`config.mk`:
```
export PLATFORM = asap7
export DESIGN_NAME = weight_loader
export DESIGN_NICKNAME = d
export VERILOG_FILES = /design/src/rtl/weight_loader_pkg.sv /design/src/rtl/weight_loader_row_onehot_dec.sv /design/src/rtl/weight_loader.sv
export SDC_FILE = /design/constraint.sdc
export NUM_CORES = 1
export LEC_CHECK = 0
export BUFFER_PORTS_ARGS = -buffer_cell BUFx2_ASAP7_75t_R
export CAP_MARGIN = 20
export CORE_ASPECT_RATIO = 0.9
export CORE_UTILIZATION = 58
export CORNER = BC
export CTS_BUF_LIST = BUFx2_ASAP7_75t_R BUFx4_ASAP7_75t_R BUFx8_ASAP7_75t_R
export DETAILED_ROUTE_END_ITERATION = 6
export MAX_ROUTING_LAYER = M5
export PLACE_DENSITY_LB_ADDON = 0.3
export SLEW_MARGIN = 20
export SYNTH_ARGS = -nofsm -noshare
export SYNTH_HDL_FRONTEND = slang
export SYNTH_SLANG_ARGS = --single-unit
```
`constraint.sdc`:
```
# times in ps, capacitances in fF
create_clock -name clk -period 320 [get_ports clk]
set_input_delay 16 -clock clk [delete_from_list [all_inputs] [get_ports clk]]
set_output_delay 16 -clock clk [all_outputs]
set_load 10 [all_outputs]
```
`src/rtl/weight_loader_pkg.sv`:
```
// Shared types and constants for the weight loading path.
// Buffer depth and kernel limits are common to the buffers and PE array.
package weight_loader_pkg;

  typedef enum logic [1:0] {
    WL_IDLE = 2'd0,
    WL_LOAD = 2'd1,
    WL_DONE = 2'd2
  } wl_state_e;

  localparam int WL_DATA_WIDTH = 16;
  localparam int WL_NUM_ROWS   = 4;
  localparam int WL_MAX_KERNEL = 16;
  localparam int WL_BUF_DEPTH  = WL_MAX_KERNEL;
  localparam int WL_CNT_W      = 8;

endpackage

```
`src/rtl/weight_loader_row_onehot_dec.sv`:
```
// Binary row index to one-hot buffer write enable.
// All outputs are held low when the write strobe is idle.
module row_onehot_dec
  import weight_loader_pkg::*;
#(
  parameter int NUM_ROWS = WL_NUM_ROWS
) (
  input  logic [WL_CNT_W-1:0] row_cnt_i,
  input  logic                wr_en_i,
  output logic [NUM_ROWS-1:0] onehot_o
);

  always_comb begin
    onehot_o = '0;
    for (int i = 0; i < NUM_ROWS; i++) begin
      onehot_o[i] = wr_en_i &&
        (row_cnt_i == WL_CNT_W'(i));
    end
  end

endmodule

```
`src/rtl/weight_loader.sv`:
```
// Streams kernel_size words into each of num_rows weight buffers,
// row by row, then pulses done for the PE controller.
module weight_loader
  import weight_loader_pkg::*;
#(
  parameter int DATA_WIDTH = WL_DATA_WIDTH,
  parameter int NUM_ROWS   = WL_NUM_ROWS,
  parameter int MAX_KERNEL = WL_MAX_KERNEL
) (
  input  logic                  clk,
  input  logic                  rst,
  input  logic                  start,
  input  logic                  abort,
  input  logic [7:0]            kernel_size,
  input  logic [7:0]            num_rows,
  input  logic                  s_valid,
  input  logic [DATA_WIDTH-1:0] s_data,
  output logic                  s_ready,
  output logic [NUM_ROWS-1:0]   row_flush,
  output logic [DATA_WIDTH-1:0] row_data,
  output logic                  busy,
  output logic                  done,
  output logic                  cfg_err
);

  localparam logic [8:0] MaxK = 9'(MAX_KERNEL);
  localparam logic [8:0] MaxR = 9'(NUM_ROWS);

  wl_state_e state_q, state_d;
  logic [WL_CNT_W-1:0] word_cnt_q, word_cnt_d;
  logic [WL_CNT_W-1:0] row_cnt_q, row_cnt_d;
  logic [WL_CNT_W-1:0] ks_q, ks_d;
  logic [WL_CNT_W-1:0] nr_q, nr_d;
  logic [DATA_WIDTH-1:0] data_q, data_d;
  logic [NUM_ROWS-1:0] flush_q, flush_d;
  logic done_q, done_d;
  logic err_q, err_d;
  logic beat, cfg_bad, last_word, last_row;

  assign cfg_bad = (kernel_size == 8'd0) ||
                   ({1'b0, kernel_size} > MaxK) ||
                   (num_rows == 8'd0) ||
                   ({1'b0, num_rows} > MaxR);

  // abort wins over a same-cycle beat
  assign s_ready   = (state_q == WL_LOAD) && !abort;
  assign beat      = s_valid && s_ready;
  assign last_word = (word_cnt_q == ks_q - 8'd1);
  assign last_row  = (row_cnt_q == nr_q - 8'd1);

  row_onehot_dec #(
    .NUM_ROWS (NUM_ROWS)
  ) u_dec (
    .row_cnt_i (row_cnt_q),
    .wr_en_i   (beat),
    .onehot_o  (flush_d)
  );

  always_comb begin
    state_d    = state_q;
    word_cnt_d = word_cnt_q;
    row_cnt_d  = row_cnt_q;
    ks_d       = ks_q;
    nr_d       = nr_q;
    data_d     = data_q;
    done_d     = (state_q == WL_DONE);
    err_d      = 1'b0;
    unique case (state_q)
      WL_IDLE: begin
        if (start) begin
          if (cfg_bad) begin
            err_d = 1'b1;
          end else begin
            ks_d       = kernel_size;
            nr_d       = num_rows;
            word_cnt_d = '0;
            row_cnt_d  = '0;
            state_d    = WL_LOAD;
          end
        end
      end
      WL_LOAD: begin
        if (abort) begin
          state_d = WL_IDLE;
        end else if (beat) begin
          data_d = s_data;
          if (last_word) begin
            word_cnt_d = '0;
            row_cnt_d  = row_cnt_q + 8'd1;
            if (last_row) state_d = WL_DONE;
          end else begin
            word_cnt_d = word_cnt_q + 8'd1;
          end
        end
      end
      WL_DONE: state_d = WL_IDLE;
      default: state_d = WL_IDLE;
    endcase
  end

  always_ff @(posedge clk) begin
    if (rst) begin
      state_q    <= WL_IDLE;
      word_cnt_q <= '0;
      row_cnt_q  <= '0;
      ks_q       <= '0;
      nr_q       <= '0;
      data_q     <= '0;
      flush_q    <= '0;
      done_q     <= 1'b0;
      err_q      <= 1'b0;
    end else begin
      state_q    <= state_d;
      word_cnt_q <= word_cnt_d;
      row_cnt_q  <= row_cnt_d;
      ks_q       <= ks_d;
      nr_q       <= nr_d;
      data_q     <= data_d;
      flush_q    <= flush_d;
      done_q     <= done_d;
      err_q      <= err_d;
    end
  end

  assign row_flush = flush_q;
  assign row_data  = data_q;
  assign busy      = (state_q == WL_LOAD);
  assign done      = done_q;
  assign cfg_err   = err_q;

endmodule

```
# Yosys cells after proc, flatten, opt, wreduce, memory -nomap -nowiden
# Index checks and enable logic that the tools add are counted.
[classes] n_reduce_logical=21 order_cmp=2 bitwise_logic=4 add_sub_neg=4 n_eq_ne=15 n_mux=18
[ops] operator="8-bit 2-to-1 mux" n=8
[ops] operator="8-bit case mux with 2 select lines" n=2
[ops] operator="8-bit zero test" n=3
[ops] operator="8-bit by 1-bit adder with 8-bit output, second input constant" n=2
[ops] operator="8-bit by 2-bit equality test with 1-bit output, second input constant" n=2
[ops] operator="8-bit equality test" n=2
[ops] operator="8-bit by 1-bit subtractor with 8-bit output, second input constant" n=2
[ops] operator="2-bit 2-to-1 mux" n=6
[ops] operator="5-bit AND reduction" n=2
[ops] operator="3-bit by 2-bit != test with 1-bit output, second input constant" n=3
[ops] operator="8-bit by 1-bit equality test with 1-bit output, second input constant" n=1
[ops] operator="8-bit by 3-bit greater-than comparator with 1-bit output, second input constant" n=1
[ops] operator="8-bit by 5-bit greater-than comparator with 1-bit output, second input constant" n=1
[ops] operator="1-bit logical AND" n=6
[ops] operator="2-bit != test, second input constant" n=3
[ops] operator="3-bit AND reduction" n=2
[ops] operator="6-bit AND reduction" n=1
[ops] operator="2-bit by 1-bit != test with 1-bit output, second input constant" n=2
[ops] operator="1-bit NOT" n=4
[ops] operator="2-bit case mux with 2 select lines" n=1
[ops] operator="1-bit logical OR" n=3
[ops] operator="3-bit OR reduction" n=1
[ops] operator="2-bit by 1-bit equality test with 1-bit output, second input constant" n=1
[ops] operator="2-bit equality test, second input constant" n=1
[ops] operator="4 further kinds" n=4
[totals] wordCells=73 register_bits=56 inputBits=37

# Depth between registers and ports, before layout
# Gate-level depths: netlist of the first run.
[logic_depth] word_depth=7 mapped_depth=9 ltp_nobuf=7

# By module
# From an unflattened synthesis of the first run, not the netlist that was laid out.
[unflattened] hier_cells=335 hier_area_um2=42.384
[by_module_without_submodules] module="weight_loader" cells_each=324 n_inst=1 area_per_inst_um2=41.451
[by_module_without_submodules] module="row_onehot_dec" cells_each=11 n_inst=1 area_per_inst_um2=0.933

# Least setup slack after synthesis of the first run
# Ideal clock, no wire load.
[synth_path] path_kind="register to register" start="register ks_q[0]" end="register row_cnt_q[1]" synth_period_minus_slack_ps=236.6 path_buffers=2 setup_slack_ps=83.4 setup_time_ps=11.1 t_required_ps=308.9 path_stages_with_launch=10 arrival_time_ps=225.6 path_cell_list="DFFHQNx1 BUFx6f AND5x2 XNOR2x2 AND5x1 AO21x1 AND3x1 BUFx3 OAI21x1 AO33x2"
[synth_between] elab_chain_cells=4
[synth_lines] element="from (decl)" line_no="weight_loader.sv:32" source="logic [WL_CNT_W-1:0] ks_q, ks_d;"
[synth_lines] element="from (signal assigned)" line_no="weight_loader.sv:116" source="ks_q <= ks_d;"
[synth_lines] element="8-bit by 1-bit subtractor with 8-bit output" line_no="weight_loader.sv:48" source="assign last_word = (word_cnt_q == ks_q - 8'd1);"
[synth_lines] element="8-bit equality test" line_no="weight_loader.sv:48"
[synth_lines] element="2-bit by 1-bit != test with 1-bit output (no source line)"
[synth_lines] element="6-bit AND reduction (no source line)"
[synth_lines] element="to (signal assigned)" line_no="weight_loader.sv:115" source="row_cnt_q <= row_cnt_d;"
[synth_lines] element="to (decl)" line_no="weight_loader.sv:31" source="logic [WL_CNT_W-1:0] row_cnt_q, row_cnt_d;"
# Every way passes these cells.
# A chain may end at the register's enable or synchronous reset.

# Final worst setup path of the first run
[layout_path] start="register word_cnt_q[0]" end="register row_cnt_q[0]"
[layout_between] elab_chain_cells=3
[layout_lines] element="from (decl)" line_no="weight_loader.sv:30" source="logic [WL_CNT_W-1:0] word_cnt_q, word_cnt_d;"
[layout_lines] element="from (signal assigned)" line_no="weight_loader.sv:114" source="word_cnt_q <= word_cnt_d;"
[layout_lines] element="8-bit equality test" line_no="weight_loader.sv:48"
[layout_lines] element="2-bit by 1-bit != test with 1-bit output (no source line)"
[layout_lines] element="6-bit AND reduction (no source line)"
# Every way passes these cells.

==> results of run 1 <==
[logic make-up after synthesis]
logic type,after synthesis
buffers and inverters,62
and+or+nand+nor,121
AOI/OAI and AO/OA,62
DFF,56
xor gates and xnor gates,28
[cell usage after synthesis (2+ instances only)]
| library cell | n |
|---|---|
| XNOR2x2_ASAP7_75t_R | 16 |
| OR2x2_ASAP7_75t_R | 19 |
| OA21x2_ASAP7_75t_R | 4 |
| AOI211x1_ASAP7_75t_R | 2 |
| AO211x2_ASAP7_75t_R | 2 |
| AO21x1_ASAP7_75t_R | 10 |
| OR4x1_ASAP7_75t_R | 13 |
| INVx1_ASAP7_75t_R | 42 |
| AOI21x1_ASAP7_75t_R | 9 |
| AND4x1_ASAP7_75t_R | 5 |
| BUFx3_ASAP7_75t_R | 4 |
| DFFHQNx1_ASAP7_75t_R | 56 |
| OAI21x1_ASAP7_75t_R | 7 |
| OR5x1_ASAP7_75t_R | 4 |
| BUFx6f_ASAP7_75t_R | 2 |
| NAND2x1_ASAP7_75t_R | 21 |
| AND2x2_ASAP7_75t_R | 3 |
| XOR2x2_ASAP7_75t_R | 11 |
| OR3x1_ASAP7_75t_R | 8 |
| AND5x1_ASAP7_75t_R | 5 |
| BUFx2_ASAP7_75t_R | 14 |
| NOR3x1_ASAP7_75t_R | 2 |
| NOR2x1_ASAP7_75t_R | 16 |
| OA211x2_ASAP7_75t_R | 26 |
| AND3x1_ASAP7_75t_R | 21 |
| AO33x2_ASAP7_75t_R | 2 |
[worst min-delay path by stage]
stage / cells after the start / slack, ps / to
final: 3 / 3 / nr_q[0]
after global routing: 3 / 0.6 / nr_q[0]
after CTS: 3 / 1 / nr_q[0]
after detailed placement: 2 / 33 / row_cnt_q[5]
after global placement: 2 / 33 / row_cnt_q[4]
after floorplan: 1 / 21 / cfg_err
[stage by stage]
step	setup WS, ps	utilization
after global routing	56.6	0.679
final	62.5	0.679
after global placement	68.3	0.658
after CTS	64.2	0.679
after detailed placement	65.6	0.658
after floorplan	83.4	-
[area by class of cell]
class	instances	area [sq um]	area share
multi-input combinational	211	23.4	0.471
sequential	56	16.3	0.329
timing repair buffer	78	5.76	0.116
inverter	42	1.84	0.0370
tap	60	1.75	0.0353
clock buffer	5	0.365	0.00735
clock inverter	3	0.219	0.00441
[metal layers]
metal  vias to the layer above  routed length [um]
M1                        1250                   -
M2                        1602                 320
M3                         165                 372
M4                          43                  71
M5                           0                  39
M6                           0                   0
M7                           -                   0
[flip-flops by register name, indices dropped and copies added, names as in the netlist]
signal	cells
ks_q	8
row_data	16
state_q	2
done	1
nr_q	8
row_flush	4
word_cnt_q	8
cfg_err	1
row_cnt_q	8
[power by group through the flow]
stage	registers (mW)	clock network [mW]	logic, mW
final	0.263	0.114	0.0254
after global routing	0.263	0.122	0.0266
after CTS	0.263	0.116	0.0255
after detailed placement	0.273	0	0.0219
after global placement	0.273	0	0.0217
after floorplan	0.273	0	0.0105
[worst register-to-register path: stages (launching register included)]
cell                  delay, ps
DFFHQNx1_ASAP7_75t_R         62
INVx1_ASAP7_75t_R            30
AO211x2_ASAP7_75t_R          29
AND5x1_ASAP7_75t_R           33
AO21x1_ASAP7_75t_R           17
AND3x1_ASAP7_75t_R           38
XNOR2x2_ASAP7_75t_R          32
NOR2x1_ASAP7_75t_R            7
==> metrics.txt, run 1 <==
# TYPE chip_impl_metric gauge
chip_impl_info{name="worstSetupStartpointType",value="register"} 1
chip_impl_metric{name="setup_violations",unit=""} 0
chip_impl_metric{name="synth_simple_gate_area_share",unit=""} 0.268
chip_impl_info{name="rsz0062_at_grt",value="false"} 1
chip_impl_info{name="cpLargestDelayFamily",value="simple AND/OR/NAND/NOR gates"} 1
chip_impl_info{name="critical_path_class",value="register to register"} 1
chip_impl_info{name="most_frequent_cells_in_the_layout",value="BUFx2_ASAP7_75t_R (78), DFFHQNx1_ASAP7_75t_R (56), INVx1_ASAP7_75t_R (42), OA211x2_ASAP7_75t_R (26)"} 1
chip_impl_metric{name="drv_cap",unit=""} 0
chip_impl_info{name="crit_end",value="row_cnt_q[0]"} 1
chip_impl_metric{name="cts_sinks",unit=""} 56
chip_impl_metric{name="netlist_instances",unit=""} 329
chip_impl_metric{name="post_drt_via_cell_ratio",unit=""} 6.73
chip_impl_info{name="critical_path.startpoint",value="word_cnt_q[0]"} 1
chip_impl_metric{name="total_leakage_power",unit="nW"} 32.6
chip_impl_info{name="global_route.peak_usage_layer",value="M2"} 1
chip_impl_metric{name="cp_slowest_stage_delay",unit="ps"} 62
chip_impl_metric{name="m2_usage",unit=""} 0.205
chip_impl_metric{name="floorplan.die.width",unit="um"} 11.1
chip_impl_metric{name="cts_max_level",unit=""} 2
chip_impl_metric{name="first_pass_grt_wire_length",unit="mm"} 1.31
chip_impl_info{name="worst_r2r_startpoint",value="word_cnt_q[0]"} 1
chip_impl_metric{name="synth_cell_type_count",unit=""} 31
chip_impl_metric{name="cts_inserted_buffers",unit=""} 5
chip_impl_metric{name="max-clock-path-buffers",unit=""} 2
chip_impl_info{name="synth-main-ff-cell",value="DFFHQNx1_ASAP7_75t_R"} 1
chip_impl_metric{name="synth-compound-area-share",unit=""} 0.169
chip_impl_metric{name="grt_use_total",unit=""} 0.117
chip_impl_metric{name="total_power",unit="mW"} 0.402
chip_impl_metric{name="power.density",unit="nW/um^2"} 8100
chip_impl_metric{name="sum_of_negative_setup_slack",unit="ps"} 0
chip_impl_metric{name="initial_core_utilization",unit=""} 0.591
chip_impl_info{name="r2r_end",value="row_cnt_q[0]"} 1
chip_impl_metric{name="final_hold_viol_count",unit=""} 0
chip_impl_metric{name="clockPowerShare",unit=""} 0.283
chip_impl_info{name="outcome",value="finished clean"} 1
chip_impl_metric{name="port_buffers",unit=""} 60
chip_impl_metric{name="post_cts_hold_buffer_count",unit=""} 13
chip_impl_metric{name="routed_wirelength",unit="um"} 803
chip_impl_metric{name="detailed_place_hpwl",unit="um"} 594
chip_impl_metric{name="ys_warn_count",unit=""} 1
chip_impl_metric{name="clk_pin_slew_worst_paths",unit="ps"} 39
chip_impl_metric{name="antenna_left",unit=""} 0
chip_impl_metric{name="use_m4",unit=""} 0.0283
chip_impl_metric{name="die_height",unit="um"} 10.2
chip_impl_metric{name="holdWs",unit="ps"} 2.78
chip_impl_metric{name="drt_first_iter_violations",unit=""} 60
chip_impl_metric{name="peakVddDrop",unit="V"} 0.00279
chip_impl_metric{name="grt_pass1_vias",unit=""} 2914
chip_impl_metric{name="synthesis_stage_register_bit_count",unit=""} 56
chip_impl_metric{name="critical_path_cell_count",unit=""} 7
chip_impl_metric{name="synth.avg_cell_area",unit="sq um"} 0.131
chip_impl_metric{name="yosysSeqAreaShare",unit=""} 0.378
chip_impl_metric{name="final_net_count",unit=""} 431
chip_impl_metric{name="worst_ep_arrival_time",unit="ps"} 292
chip_impl_info{name="hold_class",value="input pin to register"} 1
chip_impl_info{name="cts-root-buf",value="BUFx2_ASAP7_75t_R"} 1
chip_impl_metric{name="place_inst",unit=""} 434
chip_impl_metric{name="tightest_slew",unit="ps"} 89.5
chip_impl_info{name="timing.critical_path.to_type",value="register"} 1
chip_impl_metric{name="firstDrtPassIters",unit=""} 3
chip_impl_info{name="synth_top_cells_by_area",value="DFFHQNx1_ASAP7_75t_R (38%), OA211x2_ASAP7_75t_R (7.0%), XNOR2x2_ASAP7_75t_R (5.9%), AND3x1_ASAP7_75t_R (4.3%), INVx1_ASAP7_75t_R (4.3%)"} 1
chip_impl_metric{name="clk_latency",unit="ps"} 45
chip_impl_metric{name="critical_path_required",unit="ps"} 354
chip_impl_metric{name="placement_rows",unit=""} 30
chip_impl_metric{name="synth_adder_area_share",unit=""} 0
chip_impl_metric{name="syn_to_layout_area_delta",unit="%"} 14.9
chip_impl_metric{name="r2r.worst_path.cells",unit=""} 7
chip_impl_metric{name="grt_use_m3",unit=""} 0.175
chip_impl_metric{name="synth_top_area_share",unit=""} 0.378
chip_impl_metric{name="syn-cell-area",unit="sq um"} 43.2
chip_impl_metric{name="max_freq",unit="GHz"} 3.88
chip_impl_metric{name="num_io_pins",unit=""} 61
chip_impl_metric{name="critical_path_peak_fanout",unit=""} 10
chip_impl_info{name="hold_start",value="num_rows[0]"} 1
chip_impl_metric{name="placement.cell_area",unit="sq um"} 48.1
chip_impl_metric{name="cts_setup_buffers",unit=""} 0
chip_impl_metric{name="final-instance-count-excl-fill",unit=""} 455
chip_impl_metric{name="grt_start_max_net_pins",unit=""} 27
chip_impl_metric{name="via_count",unit=""} 3060
chip_impl_metric{name="power_switching_share",unit=""} 0.245
chip_impl_metric{name="period_needed",unit="ps"} 258
chip_impl_info{name="slowest_stage",value="DFFHQNx1_ASAP7_75t_R"} 1
chip_impl_metric{name="skew",unit="ps"} 5.15
chip_impl_metric{name="net-switching-power",unit="mW"} 0.0986
chip_impl_metric{name="max-slew-margin-rel",unit=""} 0.720
chip_impl_metric{name="seq_power_share",unit=""} 0.654
chip_impl_metric{name="share_comb_of_total_power",unit=""} 0.063
chip_impl_metric{name="post_synth_xor_area_fraction",unit=""} 0.104
chip_impl_info{name="synth_top_cell_by_area",value="DFFHQNx1_ASAP7_75t_R"} 1
chip_impl_metric{name="grt_overflow",unit=""} 0
chip_impl_metric{name="timing.reg2reg.setup_slack",unit="ps"} 62
chip_impl_metric{name="critical_path_buf_inv_count",unit=""} 1
chip_impl_metric{name="post_synthesis_net_count",unit=""} 366
chip_impl_metric{name="remaining_drc_errors",unit=""} 0
chip_impl_metric{name="slew_violations",unit=""} 0
chip_impl_metric{name="stdcell_area",unit="sq um"} 49.6
chip_impl_metric{name="drt-wirelength-per-cell",unit="um"} 1.76
chip_impl_metric{name="layout_worst_path_cycle_share",unit=""} 0.805
chip_impl_metric{name="num_antenna_cells",unit=""} 0
chip_impl_metric{name="power.internal",unit="mW"} 0.303
chip_impl_metric{name="postSynth.asyncResetShare",unit=""} 0
chip_impl_info{name="path_cells",value="INVx1 -> AO211x2 -> AND5x1 -> AO21x1 -> AND3x1 -> XNOR2x2 -> NOR2x1"} 1
chip_impl_metric{name="gp_congestion",unit=""} 0.586
chip_impl_metric{name="layout-drive-gt1-share",unit=""} 0.438
chip_impl_metric{name="nFillCells",unit=""} 408
chip_impl_metric{name="fp.dieArea",unit="sq um"} 113
chip_impl_info{name="synth_comb_area_leader",value="simple AND/OR/NAND/NOR gates"} 1
chip_impl_info{name="mostFrequentLayoutCell",value="BUFx2_ASAP7_75t_R"} 1
chip_impl_info{name="cts_tree",value="built"} 1
chip_impl_metric{name="core",unit="sq um"} 73.0
chip_impl_metric{name="post_cts.resized_instances",unit=""} 0
Power figures use the tool's default switching activity.
==> run 2: changes to the inputs <==
- ABC_AREA: not set -> 1
- CORE_UTILIZATION: 58 -> 59
- clock period: 320 -> 250 ps (I/O delays scaled with it)
==> run 2 against run 1 <==
  * Final cell count grew 32%
  * Synthesized cell count grew 25%
  * First-iteration DRC count shrank 3.3%
  * Critical endpoint is now row_cnt_q[5]
  * Combinational power grew 120%
  * Routed wire length grew 24%
  * The run now ends with negative hold slack unresolved
==> metrics.txt, run 2 <==
# TYPE chip_impl_metric gauge
chip_impl_metric{name="period_needed",unit="ps"} 243
chip_impl_metric{name="cts_inserted_buffers",unit=""} 5
chip_impl_info{name="failed_checks",value="negative hold slack"} 1
chip_impl_metric{name="power.density",unit="nW/um^2"} 8940
chip_impl_metric{name="remaining_drc_errors",unit=""} 0
chip_impl_metric{name="post_synthesis_net_count",unit=""} 448
chip_impl_metric{name="syn-cell-area",unit="sq um"} 51.4
chip_impl_metric{name="clk_latency",unit="ps"} 46
chip_impl_metric{name="critical_path_cell_count",unit=""} 9
chip_impl_metric{name="placement_rows",unit=""} 32
chip_impl_info{name="critical_path_class",value="register to register"} 1
chip_impl_metric{name="skew",unit="ps"} 5.29
chip_impl_metric{name="final_hold_viol_count",unit=""} 2
chip_impl_metric{name="layout_worst_path_cycle_share",unit=""} 0.971
chip_impl_info{name="yosys-top-cells-count",value="INVx1_ASAP7_75t_R (61), DFFHQNx1_ASAP7_75t_R (56), NAND2x1_ASAP7_75t_R (45)"} 1
chip_impl_metric{name="cp_slowest_stage_delay",unit="ps"} 55
chip_impl_metric{name="postSynth.asyncResetShare",unit=""} 0
chip_impl_metric{name="clockPowerShare",unit=""} 0.298
chip_impl_metric{name="critical_path_buf_inv_count",unit=""} 4
chip_impl_metric{name="gp_congestion",unit=""} 0.611
chip_impl_metric{name="stdcell_area",unit="sq um"} 62.6
chip_impl_metric{name="synth_top_area_share",unit=""} 0.318
chip_impl_metric{name="synth.avg_cell_area",unit="sq um"} 0.125
chip_impl_metric{name="seq_power_share",unit=""} 0.602
chip_impl_metric{name="drv_cap",unit=""} 0
chip_impl_info{name="cts-root-buf",value="BUFx2_ASAP7_75t_R"} 1
chip_impl_info{name="outcome",value="finished with violations"} 1
chip_impl_metric{name="synthesis_stage_register_bit_count",unit=""} 56
chip_impl_metric{name="largest_reg_flops",unit=""} 16
chip_impl_info{name="mostFrequentLayoutCell",value="BUFx2_ASAP7_75t_R"} 1
chip_impl_metric{name="slew_violations",unit=""} 0
chip_impl_metric{name="critical_path_peak_fanout",unit=""} 18
chip_impl_metric{name="final_critical_path_setup_slack",unit="ps"} 7.23
chip_impl_metric{name="total_leakage_power",unit="nW"} 41.2
chip_impl_metric{name="cts_setup_buffers",unit=""} 0
chip_impl_metric{name="sum_of_negative_setup_slack",unit="ps"} 0
chip_impl_info{name="synth-main-ff-cell",value="DFFHQNx1_ASAP7_75t_R"} 1
chip_impl_info{name="global_route.peak_usage_layer",value="M2"} 1
chip_impl_metric{name="num_io_pins",unit=""} 61
chip_impl_metric{name="core",unit="sq um"} 84.4
chip_impl_metric{name="placement.cell_area",unit="sq um"} 57.1
chip_impl_metric{name="via_count",unit=""} 3704
chip_impl_metric{name="share_comb_of_total_power",unit=""} 0.100
chip_impl_metric{name="fp.dieArea",unit="sq um"} 129
chip_impl_metric{name="ys_warn_count",unit=""} 1
chip_impl_metric{name="tightest_slew",unit="ps"} 68.6
chip_impl_metric{name="antenna_left",unit=""} 0
chip_impl_metric{name="detailed_place_hpwl",unit="um"} 688
chip_impl_info{name="cts_tree",value="built"} 1
chip_impl_metric{name="die_height",unit="um"} 10.9
chip_impl_info{name="timing.critical_path.to_type",value="register"} 1
chip_impl_metric{name="cts_max_level",unit=""} 2
chip_impl_info{name="hold_class",value="input pin to register"} 1
chip_impl_metric{name="layout.core_utilization",unit=""} 0.741
chip_impl_metric{name="synth_cell_type_count",unit=""} 29
chip_impl_metric{name="initial_core_utilization",unit=""} 0.609
chip_impl_metric{name="grt_overflow",unit=""} 0
chip_impl_metric{name="firstDrtPassIters",unit=""} 3
chip_impl_metric{name="grt_pass1_vias",unit=""} 3613
chip_impl_info{name="slowest_stage",value="DFFHQNx1_ASAP7_75t_R"} 1
chip_impl_metric{name="post_drt_via_cell_ratio",unit=""} 6.18
chip_impl_info{name="cpLargestDelayFamily",value="buffers and inverters"} 1
chip_impl_metric{name="critical_path_required",unit="ps"} 284
chip_impl_info{name="synth_top_cells_by_area",value="DFFHQNx1_ASAP7_75t_R (32%), NAND2x1_ASAP7_75t_R (7.7%), OA21x2_ASAP7_75t_R (6.9%), NOR2x1_ASAP7_75t_R (6.5%), NAND3x1_ASAP7_75t_R (5.9%)"} 1
chip_impl_metric{name="syn_to_layout_area_delta",unit="%"} 21.7
chip_impl_metric{name="max-slew-margin-rel",unit=""} 0.786
chip_impl_metric{name="drt_first_iter_violations",unit=""} 58
chip_impl_metric{name="max_freq",unit="GHz"} 4.12
chip_impl_metric{name="detailedPlace.worstSlack",unit="ps"} 13.4
chip_impl_metric{name="peakVddDrop",unit="V"} 0.00397
chip_impl_metric{name="floorplan.die.width",unit="um"} 11.8
chip_impl_metric{name="yosysSeqAreaShare",unit=""} 0.318
chip_impl_metric{name="r2r.worst_path.cells",unit=""} 9
chip_impl_metric{name="clk_pin_slew_worst_paths",unit="ps"} 45
chip_impl_metric{name="grt_use_m3",unit=""} 0.178
chip_impl_metric{name="total_power",unit="mW"} 0.559
chip_impl_metric{name="netlist_instances",unit=""} 411
chip_impl_metric{name="drt-wirelength-per-cell",unit="um"} 1.66
chip_impl_metric{name="max-clock-path-buffers",unit=""} 2
chip_impl_metric{name="port_buffers",unit=""} 60
chip_impl_metric{name="place_inst",unit=""} 528
chip_impl_info{name="path_cells",value="INVx2 -> NOR2x2 -> INVx3 -> NOR2x2 -> INVx2 -> NAND2x2 -> BUFx3 -> NAND3x1 -> AOI21x1"} 1
chip_impl_info{name="synth_top_cell_by_area",value="DFFHQNx1_ASAP7_75t_R"} 1
chip_impl_metric{name="net-switching-power",unit="mW"} 0.150
chip_impl_metric{name="cts_sinks",unit=""} 56
chip_impl_metric{name="worst_ep_arrival_time",unit="ps"} 277
chip_impl_info{name="worstSetupStartpointType",value="register"} 1
chip_impl_metric{name="final-instance-count-excl-fill",unit=""} 599
chip_impl_metric{name="grt_start_max_net_pins",unit=""} 36
chip_impl_metric{name="num_antenna_cells",unit=""} 0
chip_impl_metric{name="grt_use_total",unit=""} 0.123
chip_impl_metric{name="use_m4",unit=""} 0.0278
chip_impl_metric{name="m2_usage",unit=""} 0.237
chip_impl_metric{name="power.internal",unit="mW"} 0.409
chip_impl_info{name="rsz0062_at_grt",value="false"} 1
chip_impl_metric{name="min_path_cells",unit=""} 4
chip_impl_metric{name="holdWs",unit="ps"} -0.544
chip_impl_info{name="synthMostInstantiatedCell",value="INVx1_ASAP7_75t_R"} 1
chip_impl_metric{name="routed_wirelength",unit="um"} 993
chip_impl_info{name="most_frequent_cells_in_the_layout",value="BUFx2_ASAP7_75t_R (128), INVx1_ASAP7_75t_R (61), DFFHQNx1_ASAP7_75t_R (54), NAND2x1_ASAP7_75t_R (45), NOR2x1_ASAP7_75t_R (38)"} 1
chip_impl_metric{name="final_net_count",unit=""} 571
chip_impl_metric{name="layout-drive-gt1-share",unit=""} 0.452
chip_impl_metric{name="setup_violations",unit=""} 0
chip_impl_metric{name="power_switching_share",unit=""} 0.269
chip_impl_metric{name="first_pass_grt_wire_length",unit="mm"} 1.62
run 2: cell type report:
| type | count | area [sq um] |
|---|---|---|
| Multi-Input combinational cell | 271 | 30.5 |
| Fill cell | 381 | 21.9 |
| Sequential cell | 56 | 16.4 |
| Timing Repair Buffer | 133 | 9.96 |
| Inverter | 67 | 3.05 |
| Tap cell | 64 | 1.87 |
| Clock inverter | 3 | 0.525 |
| Clock buffer | 5 | 0.365 |
run 2: final timing paths:
check              from      endpoint  slack [ps]
max          state_q[1]  row_cnt_q[5]           7
min          s_data[13]  row_data[13]        -0.5
min reg2reg     ks_q[7]       ks_q[7]          47
max reg2reg  state_q[1]  row_cnt_q[5]           7
run 2: power groups by stage:
stage | clock (mW) | sequential, mW | combinational [mW]
4_1_cts | 0.165 | 0.337 | 0.0506
6_report | 0.167 | 0.337 | 0.0557
3_5_place_dp | 0 | 0.349 | 0.0334
3_3_place_gp | 0 | 0.349 | 0.0332
2_1_floorplan | 0 | 0.349 | 0.0179
5_1_grt | 0.175 | 0.337 | 0.0580
run 2: timing repair:
action                                  CTS  global route
resized for setup                         0             2
hold endpoints to repair                 35            12
endpoints found under the setup margin    0             9
hold buffers                             51            12
run 2: worst min-delay path: stages:
cell and delay [ps]:
BUFx2_ASAP7_75t_R 11, BUFx2_ASAP7_75t_R 12, BUFx2_ASAP7_75t_R 12, OA21x2_ASAP7_75t_R 16
run 2: per-layer routing:
layer  wire, um  share of wire
M6            0              0
M3          468           0.47
M2          417           0.42
M5           20          0.020
M7            0              0
M4           87          0.088
run 2: cell families (layout without fill, tap and decap cells):
logic type / after synthesis / count (layout) / share of synthesized area
flops: 56 / 56 / 0.318
buf+inv: 84 / 208 / 0.0902
xor+xnor: 26 / 26 / 0.0811
simple gates: 151 / 151 / 0.308
compound gates: 94 / 94 / 0.203
==> run 3: changes to the inputs <==
- CORE_ASPECT_RATIO: 0.9 -> 1.2
==> run 3 against run 2 <==
  * Sequential power about the same
  * Clock power rose by 4%
  * Critical path type unchanged
  * Register-to-register slack improved by 7 ps
  * Fmax rose by 2.9%
  * Combinational power decreased by 6.8%
  * Worst hold slack better by 3.1 ps
  * The flow now finishes without violations
  * Final area increased by 1.5%
  * Clock skew up 0.063 ps
  * Highest routed layer unchanged
==> metrics.txt, run 3 (synthesis gave the netlist of run 2 again) <==
# TYPE chip_impl_metric gauge
chip_impl_info{name="outcome",value="finished clean"} 1
chip_impl_metric{name="die_height",unit="um"} 12.2
chip_impl_metric{name="gp_congestion",unit=""} 0.613
chip_impl_metric{name="drv_cap",unit=""} 0
chip_impl_metric{name="clk_latency",unit="ps"} 48
chip_impl_metric{name="grt_overflow",unit=""} 0
chip_impl_info{name="path_cells",value="INVx1 -> NOR2x2 -> NAND2x1 -> INVx1 -> OAI21x1 -> NAND2x1 -> INVx1 -> NOR2x1 -> AOI21x1 -> BUFx6f -> OAI21x1 -> AOI21x1"} 1
chip_impl_info{name="rsz0062_at_grt",value="false"} 1
chip_impl_info{name="critical_path.most_common_cell",value="INVx1_ASAP7_75t_R"} 1
chip_impl_metric{name="max-clock-path-buffers",unit=""} 2
chip_impl_info{name="cts-root-buf",value="BUFx2_ASAP7_75t_R"} 1
chip_impl_metric{name="total_power",unit="mW"} 0.562
chip_impl_metric{name="sum_of_negative_setup_slack",unit="ps"} 0
chip_impl_metric{name="tightest_slew",unit="ps"} 63.1
chip_impl_metric{name="max-slew-margin-rel",unit=""} 0.803
chip_impl_metric{name="cts_sinks",unit=""} 56
chip_impl_metric{name="critical_path_peak_fanout",unit=""} 9
chip_impl_metric{name="floorplan.die.width",unit="um"} 10.5
chip_impl_metric{name="slew_violations",unit=""} 0
chip_impl_metric{name="final_net_count",unit=""} 576
chip_impl_metric{name="total_leakage_power",unit="nW"} 42.0
chip_impl_metric{name="cts_max_level",unit=""} 2
chip_impl_metric{name="num_antenna_cells",unit=""} 0
chip_impl_metric{name="syn_to_layout_area_delta",unit="%"} 23.5
chip_impl_info{name="timing.critical_path.to_type",value="register"} 1
chip_impl_metric{name="num_io_pins",unit=""} 61
chip_impl_metric{name="first_pass_grt_wire_length",unit="mm"} 1.62
chip_impl_metric{name="initial_core_utilization",unit=""} 0.607
chip_impl_metric{name="drt_first_iter_violations",unit=""} 47
chip_impl_metric{name="power.density",unit="nW/um^2"} 8840
chip_impl_metric{name="skew",unit="ps"} 5.35
chip_impl_metric{name="grt_use_total",unit=""} 0.126
chip_impl_metric{name="grt_start_max_net_pins",unit=""} 36
chip_impl_metric{name="largest_reg_flops",unit=""} 16
chip_impl_info{name="hold_class",value="input pin to register"} 1
chip_impl_metric{name="peakVddDrop",unit="V"} 0.00429
chip_impl_metric{name="period_needed",unit="ps"} 236
chip_impl_metric{name="remaining_drc_errors",unit=""} 0
chip_impl_metric{name="port_buffers",unit=""} 60
chip_impl_info{name="most_frequent_cells_in_the_layout",value="BUFx2_ASAP7_75t_R (132), INVx1_ASAP7_75t_R (61), DFFHQNx1_ASAP7_75t_R (54), NAND2x1_ASAP7_75t_R (45), NOR2x1_ASAP7_75t_R (38)"} 1
chip_impl_metric{name="worst_ep_arrival_time",unit="ps"} 271
chip_impl_metric{name="firstDrtPassIters",unit=""} 3
chip_impl_metric{name="nFillCells",unit=""} 397
chip_impl_info{name="cts_tree",value="built"} 1
chip_impl_metric{name="placement_rows",unit=""} 37
chip_impl_metric{name="cts_inserted_buffers",unit=""} 5
chip_impl_metric{name="detailedPlace.worstSlack",unit="ps"} 17.7
chip_impl_metric{name="cp_slowest_stage_delay",unit="ps"} 61
chip_impl_metric{name="critical_path_required",unit="ps"} 285
chip_impl_metric{name="max_freq",unit="GHz"} 4.24
chip_impl_metric{name="drt-wirelength-per-cell",unit="um"} 1.58
chip_impl_info{name="mostFrequentLayoutCell",value="BUFx2_ASAP7_75t_R"} 1
chip_impl_metric{name="layout_worst_path_cycle_share",unit=""} 0.944
chip_impl_metric{name="via_count",unit=""} 3702
chip_impl_metric{name="detailed_place_hpwl",unit="um"} 697
chip_impl_info{name="slowest_stage",value="DFFHQNx1_ASAP7_75t_R"} 1
chip_impl_info{name="critical_path_class",value="register to register"} 1
chip_impl_info{name="worstSetupStartpointType",value="register"} 1
chip_impl_metric{name="post_drt_via_cell_ratio",unit=""} 6.03
chip_impl_metric{name="final_critical_path_setup_slack",unit="ps"} 14.0
chip_impl_metric{name="layout.core_utilization",unit=""} 0.750
chip_impl_metric{name="routed_wirelength",unit="um"} 971
chip_impl_metric{name="fp.dieArea",unit="sq um"} 129
chip_impl_metric{name="setup_violations",unit=""} 0
chip_impl_metric{name="antenna_left",unit=""} 0
chip_impl_metric{name="cts_setup_buffers",unit=""} 0
chip_impl_metric{name="core",unit="sq um"} 84.7
chip_impl_metric{name="layout-drive-gt1-share",unit=""} 0.457
chip_impl_metric{name="final_hold_viol_count",unit=""} 0
chip_impl_metric{name="clk_pin_slew_worst_paths",unit="ps"} 42
chip_impl_metric{name="grt_pass1_vias",unit=""} 3633
## run 3: cell count changes in the layout (fill, tap and decap cells not counted)
cell / before / now
CKINVDCx6p67_ASAP7_75t_R: 0 / 1
BUFx3_ASAP7_75t_R: 8 / 9
BUFx2_ASAP7_75t_R: 128 / 132
INVx4_ASAP7_75t_R: 1 / 0
## run 3: final timing paths
kind / start / to / slack, ps / depth (start not counted)
max: ks_q[2] / row_cnt_q[2] / 14 / 12
min: start / state_q[0] / 3 / 4
max reg2reg: ks_q[2] / row_cnt_q[2] / 14 / 12
min reg2reg: nr_q[7] / nr_q[7] / 48 / 2
## run 3: layout make-up
class / count / area [sq um] / area share
inverters: 67 / 3.05 / 0.0480
flip-flops and latches: 56 / 16.4 / 0.258
multi-input cells: 271 / 30.5 / 0.480
repair buffers: 138 / 10.3 / 0.163
clock buffers: 5 / 0.365 / 0.00574
clock inverters: 3 / 0.787 / 0.0124
well taps: 74 / 2.16 / 0.0340
## run 3: repair_timing
action | in CTS | in global routing
resized for setup | 0 | 2
hold buffers | 66 | 1
setup endpoints to repair | 0 | 5
hold endpoints to repair | 35 | 1
## run 3: report_power, final
group	internal (mW)	switching, mW	total, mW
Sequential	0.337	0.000196	0.337
Combinational	0.0292	0.0226	0.0519
Clock	0.0429	0.130	0.173
## run 3: metrics by stage
step                instance area (sq um)  hold slack, ps  cells
CTS                                  63.4          0.0150    613
finish                               63.5            2.57    614
global route                         63.5           0.615    614
detailed placement                   57.4            29.7    539
global placement                     57.4            29.5    539
floorplan                            51.4            18.1    411
## run 3: layer usage
metal,wire [um],up-vias,global-route usage
M7,0,-,-
M6,0,0,-
M5,15,0,0.0172
M4,93,20,0.0382
M3,478,183,0.201
M2,384,1938,0.212
M1,-,1561,-
## run 3: critical path, delay by kind of cell (launching register included)
kind	cells	cell delay [ps]
simple gates	4	57
buf+inv	4	63
flops	1	61
compound gates	4	41
